### config.mk
export PLATFORM = asap7
export DESIGN_NAME = branch_history_table_ng
export DESIGN_NICKNAME = d
export VERILOG_FILES = /design/src/rtl/branch_history_table_ng.sv
export SDC_FILE = /design/constraint.sdc
export NUM_CORES = 1
export LEC_CHECK = 0
export ABC_AREA = 1
export BUFFER_PORTS_ARGS = -buffer_cell BUFx4_ASAP7_75t_R
export CAP_MARGIN = 5
export CORE_MARGIN = 1.2
export CORE_UTILIZATION = 60
export CORNER = BC
export DETAILED_ROUTE_END_ITERATION = 7
export GPL_ROUTABILITY_DRIVEN = 0
export PLACE_DENSITY = 0.82
export SLEW_MARGIN = 20
export SYNTH_ARGS = -nofsm -noshare
export SYNTH_HDL_FRONTEND = slang
export SYNTH_SLANG_ARGS = --single-unit
### constraint.sdc
# times in ps, capacitances in fF
create_clock -name clk -period 290 [get_ports clk]
set_input_delay 43.5 -clock clk [delete_from_list [all_inputs] [get_ports clk]]
set_output_delay 43.5 -clock clk [all_outputs]
set_load 0.5 [all_outputs]
### src/rtl/branch_history_table_ng.sv
// ---------------------------------------------------------------------------
// branch_history_table_ng
//   Local branch history table (one shift register per PC index) with a
//   global history register beside it. After reset or flush a hardware sweep
//   zeroes one entry per cycle; the table reports ready once the sweep ends.
//
// Optional feature macro: BHT_BYPASS_EN
//   When defined, a read of the entry being updated in the same cycle returns
//   the post-update history. When undefined, no forwarding path exists.
//
// Ports
//   clk          system clock (rising edge)
//   rst          asynchronous active-high reset
//   flush        restart the clear sweep, zero the GHR
//   ready        table valid (low while sweeping)
//   rd_index     fetch-side lookup index
//   rd_hist      history of entry rd_index (combinational)
//   upd_valid    resolved branch this cycle
//   upd_index    resolved branch index
//   upd_taken    resolved outcome (1 = taken)
//   upd_hist     pre-update history of entry upd_index (combinational)
//   spec_valid   speculative GHR shift from fetch
//   spec_taken   predicted direction
//   repair       mispredict repair of the GHR
//   repair_ghr   GHR snapshot from fetch of the mispredicted branch
//   repair_taken actual outcome of the mispredicted branch
//   ghr          current global history
// ---------------------------------------------------------------------------
module branch_history_table_ng #(
  parameter  int ENTRIES = 32,
  parameter  int HIST_W  = 5,
  localparam int IDX_W   = $clog2(ENTRIES)
) (
  input  logic              clk,
  input  logic              rst,
  input  logic              flush,
  output logic              ready,
  input  logic [IDX_W-1:0]  rd_index,
  output logic [HIST_W-1:0] rd_hist,
  input  logic              upd_valid,
  input  logic [IDX_W-1:0]  upd_index,
  input  logic              upd_taken,
  output logic [HIST_W-1:0] upd_hist,
  input  logic              spec_valid,
  input  logic              spec_taken,
  input  logic              repair,
  input  logic [HIST_W-1:0] repair_ghr,
  input  logic              repair_taken,
  output logic [HIST_W-1:0] ghr
);

  // state    | meaning
  // ST_CLEAR | sweeping: zero entry clr_ptr each cycle, updates ignored
  // ST_READY | table valid: updates, GHR shifts and repairs accepted
  typedef enum logic {ST_CLEAR, ST_READY} state_t;

  localparam logic [IDX_W:0]   ENTRIES_W = (IDX_W+1)'(ENTRIES);
  localparam logic [IDX_W-1:0] LAST_IDX  = IDX_W'(ENTRIES - 1);

  state_t             state_q;
  logic [IDX_W-1:0]   clr_ptr_q;
  logic               ready_q;
  logic [HIST_W-1:0]  ghr_q, ghr_d;
  logic [HIST_W-1:0]  data_q [ENTRIES];

  logic               rd_in_range, upd_in_range, upd_en;
  logic [HIST_W-1:0]  rd_old, upd_old, upd_next;

  // Widened compare so non-power-of-two tables reject indices >= ENTRIES.
  assign rd_in_range  = ({1'b0, rd_index}  < ENTRIES_W);
  assign upd_in_range = ({1'b0, upd_index} < ENTRIES_W);
  assign upd_en       = upd_valid && ready_q && upd_in_range;

  assign rd_old   = (ready_q && rd_in_range)  ? data_q[rd_index]  : '0;
  assign upd_old  = (ready_q && upd_in_range) ? data_q[upd_index] : '0;
  assign upd_next = {upd_old[HIST_W-2:0], upd_taken};

  assign upd_hist = upd_old;

`ifdef BHT_BYPASS_EN
  assign rd_hist = (upd_en && (rd_index == upd_index)) ? upd_next : rd_old;
`else
  assign rd_hist = rd_old;
`endif

  always_comb begin
    ghr_d = ghr_q;
    if (state_q == ST_READY) begin
      if (flush)
        ghr_d = '0;
      else if (repair)
        ghr_d = {repair_ghr[HIST_W-2:0], repair_taken};
      else if (spec_valid)
        ghr_d = {ghr_q[HIST_W-2:0], spec_taken};
    end
  end

  always_ff @(posedge clk or posedge rst) begin
    if (rst) begin
      state_q   <= ST_CLEAR;
      clr_ptr_q <= '0;
      ready_q   <= 1'b0;
      ghr_q     <= '0;
    end else begin
      ghr_q <= ghr_d;
      case (state_q)
        ST_CLEAR: begin
          if (flush) begin
            clr_ptr_q <= '0;
          end else if (clr_ptr_q == LAST_IDX) begin
            clr_ptr_q <= '0;
            state_q   <= ST_READY;
            ready_q   <= 1'b1;
          end else begin
            clr_ptr_q <= clr_ptr_q + 1'b1;
          end
        end
        ST_READY: begin
          if (flush) begin
            clr_ptr_q <= '0;
            state_q   <= ST_CLEAR;
            ready_q   <= 1'b0;
          end
        end
        default: begin
          state_q   <= ST_CLEAR;
          clr_ptr_q <= '0;
          ready_q   <= 1'b0;
        end
      endcase
    end
  end

  // Storage has no reset; the sweep is what zeroes it. clr_ptr_q never
  // exceeds ENTRIES-1, so the clear write is always in range.
  always_ff @(posedge clk) begin
    if (state_q == ST_CLEAR)
      data_q[clr_ptr_q] <= '0;
    else if (upd_en)
      data_q[upd_index] <= upd_next;
  end

  assign ready = ready_q;
  assign ghr   = ghr_q;

endmodule

=== Word-level counts from Yosys, hierarchy flattened ===
Memories as Yosys holds them, arrays and structs flattened.
Cells that the tools add are included.

* Memory bits (writable): 160
* Logic and storage cells: 40
* Bits of input ports: 24
* Memories kept: 1
* Register bits: 12
* Output and inout bits: 16

{| class="wikitable"
|+ Memory list
! name !! words !! bits a word !! read ports !! clocked after Yosys merged registers in !! wr ports !! line !! text
|-
| data_q || 32 || 5 || 2 || 0 || 1 || 64 || <nowiki>logic [HIST_W-1:0] data_q [ENTRIES];</nowiki>
|}

* Equality and inequality tests: 4
* Reductions and logical operators: 5
* Add/subtract/negate cells: 1
* Bitwise gates (word level): 1
* Muxes and demuxes: 24

{| class="wikitable"
|+ Operators with widths
! cell !! number
|-
| 5-bit 2-to-1 mux || 10
|-
| 1-bit 2-to-1 mux || 11
|-
| 5-bit one-hot mux with 2 select lines || 1
|-
| 2-bit != test, second input constant || 3
|-
| 5-bit by 1-bit adder with 5-bit output, second input constant || 1
|-
| 5-bit == test, second input constant || 1
|-
| 5-bit OR reduction || 1
|-
| 1-bit one-hot mux with 2 select lines || 2
|-
| 3-bit AND reduction || 1
|-
| 3-bit nonzero test || 1
|-
| 2-bit AND reduction || 1
|-
| 1-bit logical AND || 1
|-
| 1-bit NOT || 1
|}

=== Depth between registers and ports, before layout ===
* Depth in word-level cells: 6
* Mapped depth: 12

=== Worst setup path before layout ===
No wires, ideal clock.

* Path type: input to output
* Start: input upd_index[0]
* End: output upd_hist[4]
* Buffers on the path: 4
* Setup slack: 43.4 ps
* Arrival time: 203.1 ps
* Stages: 11
* Cells stage by stage: BUFx3 > INVx1 > BUFx6f > BUFx2 > BUFx2 > AO21x1 > AOI21x1 > NOR2x1 > AND2x2 > OAI21x1 > AOI21x1

* Cells in the longest elaborated chain, start to end: 2

{| class="wikitable"
|+ Ends and longest elaborated chain
! element !! line !! text
|-
| from (decl) || 41 || <nowiki>input logic [IDX_W-1:0] upd_index,</nowiki>
|-
| memory read 32 x 5 bit || - ||
|-
| 5-bit 2-to-1 mux || 75 || <nowiki>assign upd_old = (ready_q && upd_in_range) ? data_q[upd_index] : '0;</nowiki>
|-
| to (decl) || 43 || <nowiki>output logic [HIST_W-1:0] upd_hist,</nowiki>
|}

No other way between the ends.

==> flow_metrics.env <==
export IMPL_nNetsFinal=1510
export IMPL_p_leak_nw=111
export IMPL_overflow=0
export IMPL_ys_ff_latch=172
export IMPL_dr_wl_m4_um=526
export IMPL_wirelength_m2_um=1320
export IMPL_fin_cells=1623
export IMPL_m3_length_um=1930
export IMPL_path_max_fanout=2
export IMPL_peakVddDrop_v=0.00542
export IMPL_yosysSeqAreaShare_pct=29.3
export IMPL_fin_area_um2=184
export IMPL_fill_cells=1413
export IMPL_min_to="clr_ptr_q[2]"
export IMPL_hold_viol_final=0
export IMPL_end_kind="primary output"
export IMPL_drt_iter0_markers=299
export IMPL_final_cell_mix="AOI21x1 (339), AO21x1 (242), INVx1 (187), DFFHQNx1 (160), NAND2x1 (130)"
export IMPL_clock_sinks=172
export IMPL_dpl_cell_area_um2=177
export IMPL_layout_commonest_cell="AOI21x1"
export IMPL_cts_setup_buffers=0
export IMPL_ctsLongestPathBuffers=2
export IMPL_holdWs_ps=3.79
export IMPL_worst_slew_pin_transition_ps=120
export IMPL_reg2reg_to="data_q[1][1]"
export IMPL_hp_start="flush"
export IMPL_fin_crit_sh_pct=97.3
export IMPL_grt_util_all_layers_pct=12.4
export IMPL_worstSetupPathType="reg -> out"
export IMPL_ys_types=34
export IMPL_grt_pass1_wl_um=6050
export IMPL_vias_per_cell=7.91
export IMPL_worstHoldPathType="in -> reg"
export IMPL_wire_per_inst_um=2.38
export IMPL_place_port_buffers=38
export IMPL_syn_inst=1462
export IMPL_antenna_left=0
export IMPL_crit_required_ps=247
export IMPL_rsz0062_at_grt="no"
export IMPL_row_count=62
export IMPL_max_cap_violations=0
export IMPL_die_w_um=19.5
export IMPL_clk_pin_slew_worst_paths_ps=17
export IMPL_detailed_place_hpwl_um=2740
export IMPL_cts_root_buf="BUFx4"
export IMPL_power_density_nw_per_um2=13900
export IMPL_cts_made_buffers=17
export IMPL_drive_above_1_share_pct=16.6
export IMPL_max_slew_margin_pct=62.5
export IMPL_r2r_cells=9
export IMPL_grt_pass1_vias=11500
export IMPL_period_needed_ps=282
export IMPL_vias=12800
export IMPL_grt_start_max_net_pins=44
export IMPL_status="finished clean"
export IMPL_antenna_cells=0
export IMPL_ioPinCount=40
export IMPL_firstDrtPassIters=4
export IMPL_r2r_start="state_q"
export IMPL_final_setup_tns_ps=0
export IMPL_critPathLaunchType="flip-flop"
export IMPL_drv_slew=0
export IMPL_wirelength_um=3860
export IMPL_synth_avg_cell_area_um2=0.119
export IMPL_syn_cell_area_um2=175
export IMPL_fmax_ghz=3.54
export IMPL_die_y_um=19.5
export IMPL_cts_max_level=4
export IMPL_r2r_slack_ps=22
export IMPL_core_um2=285
export IMPL_drc_errors=0
export IMPL_crit_arrival_ps=239
export IMPL_die_area_um2=379
export IMPL_cts_tree="built"
export IMPL_yosysWarnings=1
export IMPL_clk_latency_ps=67
export IMPL_area_delta_synth_final_pct=5.51
export IMPL_holdPathStages=3
export IMPL_setup_viol=0
export IMPL_place_inst=1590
export IMPL_clock_skew_ps=6.85
export IMPL_start_util_pct=61.3
[report_power, final]
group,switching (mW),internal (mW)
registers,0.0289,0.999
clock network,0.416,0.523
logic,0.364,0.221
total,0.809,1.74
[flip-flops by register name, summed over array words and instances (netlist names)]
| register | cells |
|---|---|
| ghr | 5 |
| clr_ptr_q | 5 |
| ready | 1 |
| data_q | 160 |
| state_q | 1 |
[worst max-delay path, stage by stage (launching register included)]
cell      delay (ps)
DFFHQNx1          42
INVx1             12
AO21x1            18
AO21x1            19
AOI21x1           11
NOR2x1             9
AND2x2            20
OAI21x1            9
AOI21x1           10
BUFx4             22
[Yosys cell counts]
library cell    n  area share (%)
DFFASRHQNx1    12             2.6
OAI21x1        91             6.1
AND3x2          7            0.41
AND2x4          2            0.17
NAND2x1       130             6.5
BUFx6f         13             1.1
OAI22x1         5            0.42
AND2x2         18            0.90
BUFx3          17            0.85
AO22x1          5            0.38
OR2x6           1            0.10
OA21x2         20             1.2
AND5x1          1           0.067
NOR2x2          4            0.33
DFFHQNx1      160              27
NAND2x2        17             1.4
AO21x2          1           0.058
NOR2x1         48             2.4
AND3x4          2            0.23
AND4x1          1           0.058
INVx2          30             1.0
NAND3x1         4            0.37
AO21x1        242              12
AO32x1          1           0.067
BUFx4f          4            0.27
AOI211x1        9            0.90
AOI21x1       339              23
BUFx12f        20             3.0
BUFx2          62             2.6
INVx3           1           0.042
TIEHIx1         1           0.025
INVx1         190             4.8
INVx4           1           0.050
AND3x1          3            0.15
[through the flow]
stage / util, % / power [mW] / worst slack, ps
CTS: 64.7 / 2.55 / 8.35
detailed placement: 62.1 / 1.64 / 25.5
finish: 64.7 / 2.55 / 7.72
floorplan: - / 1.57 / 43.4
global route: 64.7 / 2.61 / 0.510
global placement: 62.1 / 1.63 / 26.5
[cell families (layout without fill, tap and decap cells)]
kind of cell	after synthesis	after routing	synth area share (%)
buffers and inverters	338	364	13.7
AND/OR/NAND/NOR	238	238	13.1
other	1	12	0.0251
flip-flops	172	172	29.3
AO/OA/AOI/OAI	713	713	43.9
[how the worst max path moves through the flow]
stage,from,to,cells past startpoint
after floorplan,upd_index[0],upd_hist[4],11
after global placement,rd_index[1],rd_hist[4],11
after detailed placement,upd_valid,data_q[1][4],9
after CTS,data_q[17][2],rd_hist[2],9
after global routing,data_q[17][2],rd_hist[2],9
final,data_q[29][1],rd_hist[1],9
[area by class of cell]
cell class                      count  area (um^2)  share of cell area (%)
Multi-Input combinational cell    951         99.5                    54.0
Tie cell                           12        0.525                   0.285
Tap cell                          124         3.62                    1.96
Clock inverter                     11         2.39                    1.30
Sequential cell                   172         51.2                    27.8
Inverter                          222         10.3                    5.57
Clock buffer                       21         4.91                    2.67
Timing Repair Buffer              110         11.8                    6.40
[metal layers]
layer	part of all wire [%]	up-vias	GRT usage (%)
M1	-	4849	-
M2	34	6990	28.9
M3	50	917	26.1
M4	14	79	2.70
M5	2.1	0	2.27
M6	0	0	0
M7	0	-	0
[timing repair]
| action | CTS | global route |
|---|---|---|
| endpoints found under the setup margin | 0 | 1 |
| hold buffers | 1 | 0 |
| hold endpoints to repair | 12 | 0 |
| resized for setup | 0 | 1 |
(Power assumes the default switching activity.)
